$ cat src/rtl/spram_responder.sv
// ---------------------------------------------------------------------------
// spram_responder
//
// Responder for the single-port RAM bus in front of an SB_SPRAM256KA-style
// macro (one-cycle registered read). Adds a valid/ready request handshake
// and a read-response valid strobe. After reset an optional clear engine
// writes CLEAR_VALUE to every word before any client request is accepted.
//
// Ports
//   clk        system clock
//   reset      synchronous, active-high reset
//   req_valid  client request present
//   req_ready  request accepted this cycle (equal to init_done)
//   req_addr   request word address
//   req_wen    1 = write, 0 = read
//   req_wdata  write data
//   rsp_valid  read data valid this cycle (one cycle after read accept)
//   rsp_rdata  read data; holds the last returned word while rsp_valid=0
//   init_done  clear pass complete
//   mem_addr   to SPRAM ADDRESS
//   mem_wdata  to SPRAM DATAIN
//   mem_wen    to SPRAM WREN
//   mem_rdata  from SPRAM DATAOUT
// ---------------------------------------------------------------------------
module spram_responder #(
    parameter int                ADDR_W         = 14,
    parameter int                DATA_W         = 16,
    parameter int                CLEAR_ON_RESET = 1,
    parameter logic [DATA_W-1:0] CLEAR_VALUE    = '0
) (
    input  logic              clk,
    input  logic              reset,
    input  logic              req_valid,
    output logic              req_ready,
    input  logic [ADDR_W-1:0] req_addr,
    input  logic              req_wen,
    input  logic [DATA_W-1:0] req_wdata,
    output logic              rsp_valid,
    output logic [DATA_W-1:0] rsp_rdata,
    output logic              init_done,
    output logic [ADDR_W-1:0] mem_addr,
    output logic [DATA_W-1:0] mem_wdata,
    output logic              mem_wen,
    input  logic [DATA_W-1:0] mem_rdata
);

    typedef enum logic {
        CLEAR = 1'b0,
        READY = 1'b1
    } state_t;

    localparam logic [ADDR_W-1:0] CNT_ONE = {{(ADDR_W-1){1'b0}}, 1'b1};

    // Reset landing point depends on whether the clear pass is enabled.
    localparam state_t RESET_STATE = (CLEAR_ON_RESET != 0) ? CLEAR : READY;
    localparam logic   RESET_DONE  = (CLEAR_ON_RESET == 0);

    state_t            state_reg;
    logic [ADDR_W-1:0] cnt_reg;
    logic              init_done_reg;
    logic              rsp_valid_reg;
    logic [DATA_W-1:0] hold_reg;

    logic              accept;
    logic              cnt_last;

    // The counter never wraps: on its all-ones value the FSM leaves CLEAR
    // and the counter is frozen, so there is no second clear pass.
    assign cnt_last  = &cnt_reg;

    assign req_ready = init_done_reg;
    assign accept    = req_valid & req_ready;

    // Bus mux: the clear engine owns the macro in CLEAR, otherwise the
    // client request passes straight through with no extra latency.
    always_comb begin
        mem_addr  = req_addr;
        mem_wdata = req_wdata;
        mem_wen   = accept & req_wen;
        if (state_reg == CLEAR) begin
            mem_addr  = cnt_reg;
            mem_wdata = CLEAR_VALUE;
            mem_wen   = 1'b1;
        end
    end

    // Read data is taken straight from the macro on the response cycle and
    // captured so it stays visible once rsp_valid drops.
    assign rsp_valid = rsp_valid_reg;
    assign rsp_rdata = rsp_valid_reg ? mem_rdata : hold_reg;
    assign init_done = init_done_reg;

    always_ff @(posedge clk) begin
        if (reset) begin
            state_reg     <= RESET_STATE;
            cnt_reg       <= '0;
            init_done_reg <= RESET_DONE;
            rsp_valid_reg <= 1'b0;
            hold_reg      <= '0;
        end else begin
            rsp_valid_reg <= accept & ~req_wen;
            if (rsp_valid_reg) begin
                hold_reg <= mem_rdata;
            end
            case (state_reg)
                CLEAR: begin
                    if (cnt_last) begin
                        state_reg     <= READY;
                        init_done_reg <= 1'b1;
                    end else begin
                        cnt_reg <= cnt_reg + CNT_ONE;
                    end
                end
                READY: begin
                    state_reg <= READY;
                end
                default: begin
                    state_reg <= RESET_STATE;
                end
            endcase
        end
    end

endmodule

$ cat config.mk
export PLATFORM = ihp-sg13g2
export DESIGN_NAME = spram_responder
export DESIGN_NICKNAME = d
export VERILOG_FILES = /design/src/rtl/spram_responder.sv
export SDC_FILE = /design/constraint.sdc
export NUM_CORES = 1
export LEC_CHECK = 0
export BUFFER_PORTS_ARGS = -buffer_cell sg13g2_buf_4
export CAP_MARGIN = 20
export CORE_MARGIN = 20
export CORE_UTILIZATION = 43
export CTS_BUF_LIST = sg13g2_buf_8 sg13g2_buf_16
export CTS_CLUSTER_SIZE = 5
export DETAILED_ROUTE_END_ITERATION = 12
export HOLD_SLACK_MARGIN = 0.12
export PLACE_DENSITY = 0.76
export SYNTH_ARGS = -nofsm -noshare
export SYNTH_HDL_FRONTEND = slang
export SYNTH_SLANG_ARGS = --single-unit
export TNS_END_PERCENT = 5
$ cat constraint.sdc
create_clock -name clk -period 1 [get_ports clk]
set_input_delay 0.1 -clock clk [delete_from_list [all_inputs] [get_ports clk]]
set_output_delay 0.1 -clock clk [all_outputs]
set_load 0.05 [all_outputs]
==> run metrics, run 1 <==
final setup margin=-0.01205 ns; failing checks=negative setup slack; wire length on Metal2=5268 um; cell taking the most area after synthesis=dfrbpq_1; Worst Tran Pin Value=0.1812 ns; Fin Setup TNS=-0.01565 ns; unique cell type count in the Yosys netlist=29; Peak VDD IR=between 9 and 10 mV; GP Congestion=between 0.5 and 0.6; Worst Hold Class=input port to flop; Hold Path Depth=3; initial antenna violation count=0; # clock sinks=33; I/O Pins=100; post-synth top area share=49.64%; CP Launch Type=flop; Crit path largest cell delay=0.22 ns; HPWL Detailed=7191 um; status=finished, violations left; Crit path max-delay family=simple AND/OR/NAND/NOR gates; Vias per Instance=4.789; Metal4 WL=10 um; sequential area share after synthesis=49.64%; final wirelength=8654 um; Buf/Inv on CP=1; CTS clk-pin slew, worst paths=roughly 0.030 ns; CTS H-tree depth=3; share of cells above drive strength 1=between 40% and 50%; Main synth FF type=dfrbpq_1; Crit Path Max Fanout=4; RSZ-0062 raised after global routing=true; Routed Antenna Nets=0; Port Buffers=99; Synth Instances=187; Area growth, synth to finish=73.15%; Metal3 Wirelength=approximately 3400 um; worst r2r src=state_reg$_SDFF_PP0_; DIE WIDTH=127.0 um; max-slew violations=0; Vias=1,724; clk root buf=buf_8; Tapcells=0; fin nets=between 400 and 500; Worst R2R End=cnt_reg[7]$_SDFFE_PP0P_; Worst Reg-to-Reg Cells=5; Synth area leaders=dfrbpq_1 (50%), mux2_1 (14%), and2_1 (9.2%); Worst EP arrival=1.05 ns; global-route usage over all layers=7.544%; Power Dens Cells=about 550 nW/um^2; placed cell count=between 300 and 400; Mean Syn Cell Area=17.42 sq um; Setup Viol. Count Final=2; die span in y=127.0 um; Starting Density=45.33%; worst setup path category=flop to flop; Syn. warnings=1; endpoints failing hold=0; DRT iter0 DRCs=49; fin crit share=101.2%; drt wl/cell=24.04 um; CTS tree=done; clk_skew=0.0009521 ns; largest net degree at the start of global routing=9; Pre-antenna DRT Iters=4; FP Rows=22; non-filler cells in the finished layout=360; TritonCTS Buffers=9; flops & latches, synth=33; min-delay src=reset; total power=3.075 mW; number of max-cap violations=0; Core Util, Final=78.48%; Post-Synthesis Cell Area=3257 sq um; Worst-Skew Late Latency=0.17 ns; critical path data required time=1.04 ns; grt ovf=0; DRC=0; floorplan core area=around 7000 sq um; Slew HR=92.77%; Largest register FFs=16; Reg2Reg Setup Slack=-0.01 ns; Worst path slowest cell=or4_1; Antenna Diode Count=0; Clock Path Buffers=2; Max Fclk=988.1 MHz; worst hold endpoint=cnt_reg[3]$_SDFFE_PP0P_; cell chain of the critical path=buf_1 > nor2b_2 > nand3_1 > or4_1 > a21oi_1; CP Capture Type=flop; max-fanout violation count=0; Leak=155.4 nW; die area=~16,000 sq um; first-pass GRT wire length=around 13,000 um; number of global-route vias before repair=1,833; fin crit period=1.012 ns
==> cell type report <==
class / instances / area (sq um)
Clock buffer: 9 / 212.3
Clock inverter: 7 / 38.10
Fill cell: 292 / 1546
Inverter: 7 / 38.10
Multi-Input combinational cell: 136 / 1573
Sequential cell: 33 / 1624
Tie cell: 33 / 239.5
Timing Repair Buffer: 135 / 1914
==> metal layers <==
| layer | global-route usage [%] | share of wire (%) | vias up |
|---|---|---|---|
| Metal3 | 10.86 | 39 | 4 |
| Metal5 | 0 | 0 | - |
| Metal4 | 0 | 0.12 | 0 |
| Metal2 | 20.59 | 61 | 743 |
| Metal1 | - | - | 977 |
==> cells in the final DEF, fill, tap and decap left out, drive strengths merged, types with 4 or more instances in the layout <==
cell | netlist | layout
buf | 10 | 141
and2 | 33 | 33
tiehi | 1 | 33
dfrbpq | 33 | 33
mux2 | 27 | 27
inv | 7 | 14
a21oi | 14 | 14
nand2 | 11 | 11
nor3 | 9 | 9
nor2 | 9 | 9
o21ai | 8 | 8
nand3 | 5 | 5
nor2b | 4 | 4
nor4 | 4 | 4
==> kinds of logic after synthesis <==
family / Yosys count / share of synthesized area [%]
AOI/OAI and AO/OA: 24 / 7.131
buffers and inverters: 17 / 3.510
DFF: 33 / 49.64
muxes: 27 / 15.10
other: 1 / 0.2228
and+or+nand+nor: 85 / 24.40
==> timing repair <==
item	CTS	global route
hold buffers	3	0
endpoints found under the setup margin	38	40
setup buffers	0	2
pin swaps	0	3
endpoints found under the hold margin	4	0
resized for setup	19	11
==> power breakdown <==
group / internal [mW] / switching (mW) / total, mW
Combinational: 0.117 / 0.0763 / 0.194
Clock: 0.680 / 0.398 / 1.08
Sequential: 1.80 / 0.00461 / 1.80
Total: 2.60 / 0.479 / 3.07
==> worst reg2reg max path: stages, from the launching register on <==
cell and delay [ns]:
dfrbpq_2 0.20, buf_1 0.08, nor2b_2 0.09, nand3_1 0.19, or4_1 0.22, a21oi_1 0.10
==> cell usage after synthesis, types with 2 or more instances <==
cell type and number:
a21oi_1 13, and2_1 33, buf_1 8, buf_2 2, dfrbpq_1 33, inv_1 7, mux2_1 26, nand2_1 11
nand3_1 5, nand4_1 3, nor2_1 9, nor2b_1 3, nor3_1 8, nor4_1 3, o21ai_1 8, or4_1 2
==> how the worst max path moves through the flow <==
stage / endpoint / startpoint / cells after the start
2_1_floorplan: cnt_reg[5]$_SDFFE_PP0P_ / cnt_reg[10]$_SDFFE_PP0P_ / 4
3_3_place_gp: cnt_reg[7]$_SDFFE_PP0P_ / cnt_reg[7]$_SDFFE_PP0P_ / 6
3_5_place_dp: mem_wdata[9] / state_reg$_SDFF_PP0_ / 5
4_1_cts: mem_addr[3] / state_reg$_SDFF_PP0_ / 6
5_1_grt: cnt_reg[5]$_SDFFE_PP0P_ / state_reg$_SDFF_PP0_ / 6
6_report: cnt_reg[7]$_SDFFE_PP0P_ / state_reg$_SDFF_PP0_ / 5
==> metrics by stage <==
step / area, sq um / setup slack, ns / hold slack (ns)
5_1_grt: 5639 / -0.03804 / 0.1396
3_3_place_gp: 5124 / 0.006917 / 0.2412
3_5_place_dp: 5124 / -0.01580 / 0.2412
4_1_cts: 5543 / -0.03218 / 0.1338
6_report: 5639 / -0.01205 / 0.1408
2_1_floorplan: 3527 / -0.02236 / 0.1587
Power figures use the tool's default switching activity.
==> run 2: changes to the inputs <==
--- a/config.mk
+++ b/config.mk
@@ -8,12 +8,12 @@
 export BUFFER_PORTS_ARGS = -buffer_cell sg13g2_buf_4
 export CAP_MARGIN = 20
 export CORE_MARGIN = 20
-export CORE_UTILIZATION = 43
-export CTS_BUF_LIST = sg13g2_buf_8 sg13g2_buf_16
+export CORE_UTILIZATION = 44
+export CTS_BUF_LIST = sg13g2_buf_8
 export CTS_CLUSTER_SIZE = 5
 export DETAILED_ROUTE_END_ITERATION = 12
 export HOLD_SLACK_MARGIN = 0.12
-export PLACE_DENSITY = 0.76
+export PLACE_DENSITY = 0.78
 export SYNTH_ARGS = -nofsm -noshare
 export SYNTH_HDL_FRONTEND = slang
 export SYNTH_SLANG_ARGS = --single-unit
==> constraint.sdc (replaced) <==
create_clock -name clk -period 1 [get_ports clk]
set_input_delay 0.1 -clock clk [delete_from_list [all_inputs] [get_ports clk]]
set_output_delay 0.1 -clock clk [all_outputs]
set_load 0.02 [all_outputs]
==> run metrics, run 2 (same netlist as run 1, synthesis figures left out) <==
GP Congestion=0.5428 (was 0.5045); Slew HR=92.13% (was 92.77%); CP Launch Type=flop (unchanged); RSZ-0062 raised after global routing=true (unchanged); CP Capture Type=flop (unchanged); Clock Path Buffers=2 (unchanged); floorplan core area=7105 sq um (was 7185 sq um); most frequent cells in the layout=buf_4 (104), and2_1 (33), tiehi (33) (was buf_4 (92), and2_1 (33), tiehi (33)); Hold Path Depth=3 (unchanged); Setup Viol. Count Final=10 (was 2); I/O Pins=100 (unchanged); Buf/Inv on CP=2 (was 1); DIE WIDTH=126.0 um (was 127.0 um); largest net degree at the start of global routing=9 (unchanged); Leak=147.6 nW (was 155.4 nW); max-fanout violation count=0 (unchanged); GR peak layer=Metal2 (unchanged); CTS tree=done (unchanged); min-delay src=mem_rdata[1] (was reset); fin nets=413 (was 405); initial antenna violation count=0 (unchanged); Worst path slowest cell=dfrbpq_1 (was or4_1); final setup margin=-0.07926 ns (was -0.01205 ns); fin crit period=1.079 ns (was 1.012 ns); clk_skew=0.001335 ns (was 0.0009521 ns); clk root buf=buf_8 (unchanged); Max Fclk=926.6 MHz (was 988.1 MHz); number of max-cap violations=0 (unchanged); Worst R2R End=cnt_reg[4]$_SDFFE_PP0P_ (was cnt_reg[7]$_SDFFE_PP0P_); global-route usage over all layers=7.641% (was 7.544%); failing checks=negative setup slack (unchanged); Pre-antenna DRT Iters=4 (unchanged); non-filler cells in the finished layout=368 (was 360); Area growth, synth to finish=71.70% (was 73.15%); Antenna Diode Count=0 (unchanged); Crit path largest cell delay=0.18 ns (was 0.22 ns); CTS clk-pin slew, worst paths=0.03 ns (about the same); Power Dens Cells=546.8 nW/um^2 (was 545.2 nW/um^2); DP Worst Slack=-0.02425 ns (was -0.01580 ns); total power=3.058 mW (was 3.075 mW); Crit path max-delay family=simple AND/OR/NAND/NOR gates (unchanged); worst setup path category=flop to flop (unchanged); first-pass GRT wire length=13,100 um (was 12,950 um); worst hold endpoint=hold_reg[1]$_SDFF_PP0_ (was cnt_reg[3]$_SDFFE_PP0P_); Crit Path Max Fanout=7 (was 4); Peak VDD IR=3.640 mV (was 9.658 mV); HPWL Detailed=7055 um (was 7191 um); Reg2Reg Setup Slack=-0.08 ns (was -0.01 ns); grt ovf=0 (unchanged); Port Buffers=99 (unchanged); drt wl/cell=23.85 um (was 24.04 um); cell chain of the critical path=nand4_1 > buf_1 > nor4_2 > buf_8 > nor2_1 > nor3_1 (was buf_1 > nor2b_2 > nand3_1 > or4_1 > a21oi_1); Worst Tran Pin Value=0.1973 ns (was 0.1812 ns); fin crit share=107.9% (was 101.2%); Vias per Instance=4.995 (was 4.789); die area=15,880 sq um (was 16,140 sq um); CTS H-tree depth=3 (unchanged); commonest non-fill, non-tap cell in the layout=buf_4 (unchanged); Worst Reg-to-Reg Cells=6 (was 5); Worst Hold Class=input port to flop (unchanged); status=finished, violations left (unchanged); Hold Slack=0.2146 ns (was 0.1408 ns); FP Rows=22 (unchanged); Global Route Metal2 Usage=20.72% (was 20.59%); final wirelength=8776 um (was 8654 um); number of global-route vias before repair=1,914 (was 1,833); grt Metal3 use=11.09% (was 10.86%); Worst-Skew Late Latency=0.17 ns (about the same); worst r2r src=cnt_reg[10]$_SDFFE_PP0P_ (was state_reg$_SDFF_PP0_); DRC=0 (unchanged); GR Layer Usage Metal4=0% (unchanged); Routed Antenna Nets=0 (unchanged); DRT iter0 DRCs=98 (was 49); endpoints failing hold=0 (unchanged); share of cells above drive strength 1=36.96% (was 40.56%); Worst EP arrival=1.10 ns (was 1.05 ns); TritonCTS Buffers=9 (unchanged); # clock sinks=33 (unchanged); max-slew violations=0 (unchanged); critical path data required time=1.02 ns (was 1.04 ns); Starting Density=45.84% (was 45.33%); placed cell count=345 (was 339); Fin Setup TNS=-0.2723 ns (was -0.01565 ns); Vias=1,838 (was 1,724); Tapcells=0 (unchanged); die span in y=126.0 um (was 127.0 um); Largest register FFs=16 (unchanged)
[run 2: changes by cell type in the layout (fill, tap and decap cells not counted), moves of 2 or more]
cell	before	now
nor3_1	7	5
mux2_2	11	1
buf_4	92	104
mux2_1	16	26
buf_2	6	3
buf_8	23	12
buf_1	20	30
nor3_2	2	4
[run 2: worst max path at each step]
stage                                          end                      from  slack [ns]  depth (start not counted)
after CTS                             mem_addr[13]      state_reg$_SDFF_PP0_       -0.03                          6
after global routing       cnt_reg[4]$_SDFFE_PP0P_  cnt_reg[10]$_SDFFE_PP0P_       -0.16                          6
after detailed placement   cnt_reg[8]$_SDFFE_PP0P_  cnt_reg[10]$_SDFFE_PP0P_       -0.02                          5
final                      cnt_reg[4]$_SDFFE_PP0P_  cnt_reg[10]$_SDFFE_PP0P_       -0.08                          6
after global placement    cnt_reg[12]$_SDFFE_PP0P_  cnt_reg[10]$_SDFFE_PP0P_      -0.008                          5
after floorplan            cnt_reg[5]$_SDFFE_PP0P_  cnt_reg[10]$_SDFFE_PP0P_       -0.02                          4
[run 2: final cells by class]
cell class                 count  area, sq um
clock buffer                   9        212.3
clock inverter                 7        38.10
fill                         297         1513
inverter                       7        38.10
multi-input combinational    136         1568
sequential                    33         1622
tie                           33        239.5
timing repair buffer         143         1874
[run 2: worst reg2reg max path, delay by kind of cell, from the launching register on]
family	cells	stage delay, ns
flops	1	0.18
buf+inv	2	0.24
simple gates	4	0.51
[run 2: routing by layer]
| layer | wire length, um | vias up | part of all wire [%] |
|---|---|---|---|
| Metal3 | 3562 | 29 | 41 |
| Metal2 | 5085 | 811 | 58 |
| Metal5 | 0 | - | 0 |
| Metal1 | - | 998 | - |
| Metal4 | 128 | 0 | 1.5 |
[run 2: stage by stage]
stage	util [%]	area, sq um
finish	78.70	5592
global route	78.70	5592
CTS	77.40	5499
detailed placement	72.40	5144
global placement	72.40	5144
floorplan	-	3500
[run 2: timing repair]
| action | 4_1_cts | 5_1_grt |
|---|---|---|
| setup buffers | 0 | 4 |
| endpoints found under the setup margin | 25 | 44 |
| hold endpoints to repair | 2 | 0 |
| pin swaps | 2 | 13 |
| gates resized for setup | 11 | 10 |
| hold buffers | 3 | 0 |
[run 2: report_power, final]
group | total, mW | internal, mW | switching (mW)
Clock | 1.07 | 0.680 | 0.386
Combinational | 0.190 | 0.121 | 0.0685
Sequential | 1.80 | 1.80 | 0.00359
==> run 3: changes to the inputs <==
--- a/config.mk
+++ b/config.mk
@@ -5,10 +5,12 @@
 export SDC_FILE = /design/constraint.sdc
 export NUM_CORES = 1
 export LEC_CHECK = 0
+export ABC_AREA = 1
 export BUFFER_PORTS_ARGS = -buffer_cell sg13g2_buf_4
 export CAP_MARGIN = 20
+export CORE_ASPECT_RATIO = 2
 export CORE_MARGIN = 20
-export CORE_UTILIZATION = 44
+export CORE_UTILIZATION = 45
 export CTS_BUF_LIST = sg13g2_buf_8
 export CTS_CLUSTER_SIZE = 5
 export DETAILED_ROUTE_END_ITERATION = 12
==> run metrics, run 3 <==
first-pass GRT wire length=14,440 um (was 13,100 um); CP Capture Type=flop (unchanged); Synth Instances=263 (was 187); number of max-cap violations=0 (unchanged); most frequent cells in the layout=buf_4 (102), nor2_1 (59), nand2_1 (43) (was buf_4 (104), and2_1 (33), tiehi (33)); grt ovf=0 (unchanged); Internal Power=2.599 mW (was 2.600 mW); failing checks=negative setup slack (unchanged); GP Congestion=0.5311 (was 0.5428); floorplan core area=7490 sq um (was 7105 sq um); FP Rows=32 (was 22); Post-synth top cells=nor2_1 (66), nand2_1 (43), dfrbpq_1 (33) (was and2_1 (33), dfrbpq_1 (33), mux2_1 (26)); commonest non-fill, non-tap cell in the layout=buf_4 (unchanged); I/O Pins=100 (unchanged); Tapcells=0 (unchanged); CTS H-tree depth=3 (unchanged); Sw Pwr=469.8 uW (was 458.0 uW); count leader, synth=nor2_1; number of global-route vias before repair=2,054 (was 1,914); CP Launch Type=flop (unchanged); Peak VDD IR=6.621 mV (was 3.640 mV); non-filler cells in the finished layout=445 (was 368); endpoints failing hold=0 (unchanged); Max Fclk=687.3 MHz (was 926.6 MHz); global-route usage over all layers=8.193% (was 7.641%); Clock Path Buffers=2 (unchanged); Logic pwr share=6.1% (was 6.2%); Main synth FF type=dfrbpq_1 (unchanged); Starting Density=46.71% (was 45.84%); die span in y=164.7 um (was 126.0 um); Fin Setup TNS=-6.472 ns (was -0.2723 ns); min-delay src=mem_rdata[9] (was mem_rdata[1]); # clock sinks=33 (unchanged); clk_skew=0.003975 ns (was 0.001335 ns); die area=16,860 sq um (was 15,880 sq um); worst setup path category=flop to flop (unchanged); largest net degree at the start of global routing=9 (unchanged); Mean Syn Cell Area=13.30 sq um (was 17.42 sq um); Antenna Diode Count=0 (unchanged); max-fanout violation count=0 (unchanged); clock power share=35.1% (was 34.9%); Routed Antenna Nets=0 (unchanged); flops & latches, synth=33 (unchanged); drt wl/cell=21.01 um (was 23.85 um); DRT iter0 DRCs=122 (was 98); design area=5782 sq um (was 5592 sq um); Worst Tran Pin Value=0.1708 ns (was 0.1973 ns); unique cell type count in the Yosys netlist=21 (was 29); final setup margin=-0.4550 ns (was -0.07926 ns); Area growth, synth to finish=65.30% (was 71.70%); placed cell areas=5385 sq um (was 5144 sq um); Port Buffers=99 (unchanged); clk root buf=buf_8 (unchanged); DIE WIDTH=102.3 um (was 126.0 um); Syn. warnings=1 (unchanged); final wirelength=9351 um (was 8776 um); TritonCTS Buffers=9 (unchanged); RSZ-0062 raised after global routing=true (unchanged); fin nets=490 (was 413); initial antenna violation count=0 (unchanged); Leak=150.0 nW (was 147.6 nW); Worst EP arrival=1.51 ns (was 1.10 ns); fin crit period=1.455 ns (was 1.079 ns); Worst-Skew Late Latency=0.17 ns (about the same); cell taking the most area after synthesis=dfrbpq_1 (unchanged); DRC=0 (unchanged); CTS clk-pin slew, worst paths=0.03 ns (about the same); worst setup path start=cnt_reg[2]$_SDFFE_PP0P_ (was cnt_reg[10]$_SDFFE_PP0P_); placed cell count=422 (was 345); Setup Viol. Count Final=16 (was 10); worst r2r src=cnt_reg[2]$_SDFFE_PP0P_ (was cnt_reg[10]$_SDFFE_PP0P_); Sw Ratio=15.31% (was 14.98%); Pre-antenna DRT Iters=4 (unchanged); max-slew violations=0 (unchanged); Post-Synthesis Cell Area=3498 sq um (was 3257 sq um); share of cells above drive strength 1=32.13% (was 36.96%); Crit Path Max Fanout=7 (unchanged); Hold Slack=0.1469 ns (was 0.2146 ns); Largest register FFs=16 (unchanged); Power Dens Cells=530.6 nW/um^2 (was 546.8 nW/um^2); FILL cells=364 (was 297); Vias per Instance=4.744 (was 4.995); Vias=2,111 (was 1,838); CTS tree=done (unchanged); status=finished, violations left (unchanged); critical path data required time=1.05 ns (was 1.02 ns); Worst Hold Class=input port to flop (unchanged); post-synth top area share=46.21% (was 49.64%); total power=3.068 mW (was 3.058 mW); Slew HR=93.19% (was 92.13%); Synth area leaders=dfrbpq_1 (46%), nor2_1 (14%), nand2_1 (8.9%) (was dfrbpq_1 (50%), mux2_1 (14%), and2_1 (9.2%)); sequential power share=58.8% (was 58.9%); Reg2Reg Setup Slack=-0.46 ns (was -0.08 ns); sequential area share after synthesis=46.21% (was 49.64%); HPWL Detailed=7732 um (was 7055 um); fin crit share=145.5% (was 107.9%)
-- run 3: area by class of cell --
type	instances	area [sq um]	area share, %
Tie cell	33	239.5	4.142
Timing Repair Buffer	148	1887	32.63
Clock inverter	7	38.10	0.6589
Inverter	33	192.3	3.326
Multi-Input combinational cell	182	1588	27.46
Sequential cell	33	1626	28.11
Clock buffer	9	212.3	3.671
-- run 3: logic make-up after synthesis --
logic type | after synthesis | share of synthesized area, %
compound gates | 23 | 6.224
xor+xnor | 6 | 2.490
buf+inv | 47 | 9.077
flops | 33 | 46.21
mux | 4 | 2.075
other cells | 1 | 0.2075
simple gates | 149 | 33.71
-- run 3: worst paths after layout --
kind / end / cells after the start
worst max-delay path: cnt_reg[6]$_SDFFE_PP0P_ / 12
worst max register to register: cnt_reg[6]$_SDFFE_PP0P_ / 12
worst min-delay path: hold_reg[9]$_SDFF_PP0_ / 3
worst min register to register: cnt_reg[0]$_SDFFE_PP0P_ / 2
-- run 3: repair_timing --
item | in CTS | in global routing
setup buffers | 1 | 3
endpoints found under the setup margin | 30 | 52
resized for setup | 12 | 11
hold buffers | 3 | 0
pin swaps | 3 | 2
hold endpoints to repair | 3 | 0
-- run 3: metrics by stage --
step | utilization (%) | setup WS (ns)
final | 77.20 | -0.4550
after global routing | 77.20 | -0.5738
after CTS | 76.62 | -0.4547
after detailed placement | 71.90 | -0.4894
after global placement | 71.90 | -0.3407
after floorplan | - | -0.5567
-- run 3: metal layers --
metal   wire length, um  GRT usage (%)  vias to the layer above
Metal4              273         0.4174                        0
Metal1                -              -                     1170
Metal5                0              0                        -
Metal2             6001          25.49                      901
Metal3             3075          9.445                       40
-- run 3: critical path: stages, from the launching register on --
cell	delay [ns]
dfrbpq_2	0.20
inv_4	0.03
nor3_2	0.12
nand3_1	0.15
nor3_2	0.12
nand3_1	0.13
nor3_2	0.10
nand3_1	0.12
buf_4	0.11
nand2_2	0.07
inv_4	0.07
nor2_1	0.07
nor2_1	0.05
-- run 3: power groups by stage --
stage	Combinational [mW]	Clock [mW]	Sequential, mW
6_report	0.188	1.08	1.80
5_1_grt	0.203	1.14	1.80
4_1_cts	0.184	1.09	1.80
3_5_place_dp	0.177	0	1.82
3_3_place_gp	0.174	0	1.82
2_1_floorplan	0.0489	0	1.82
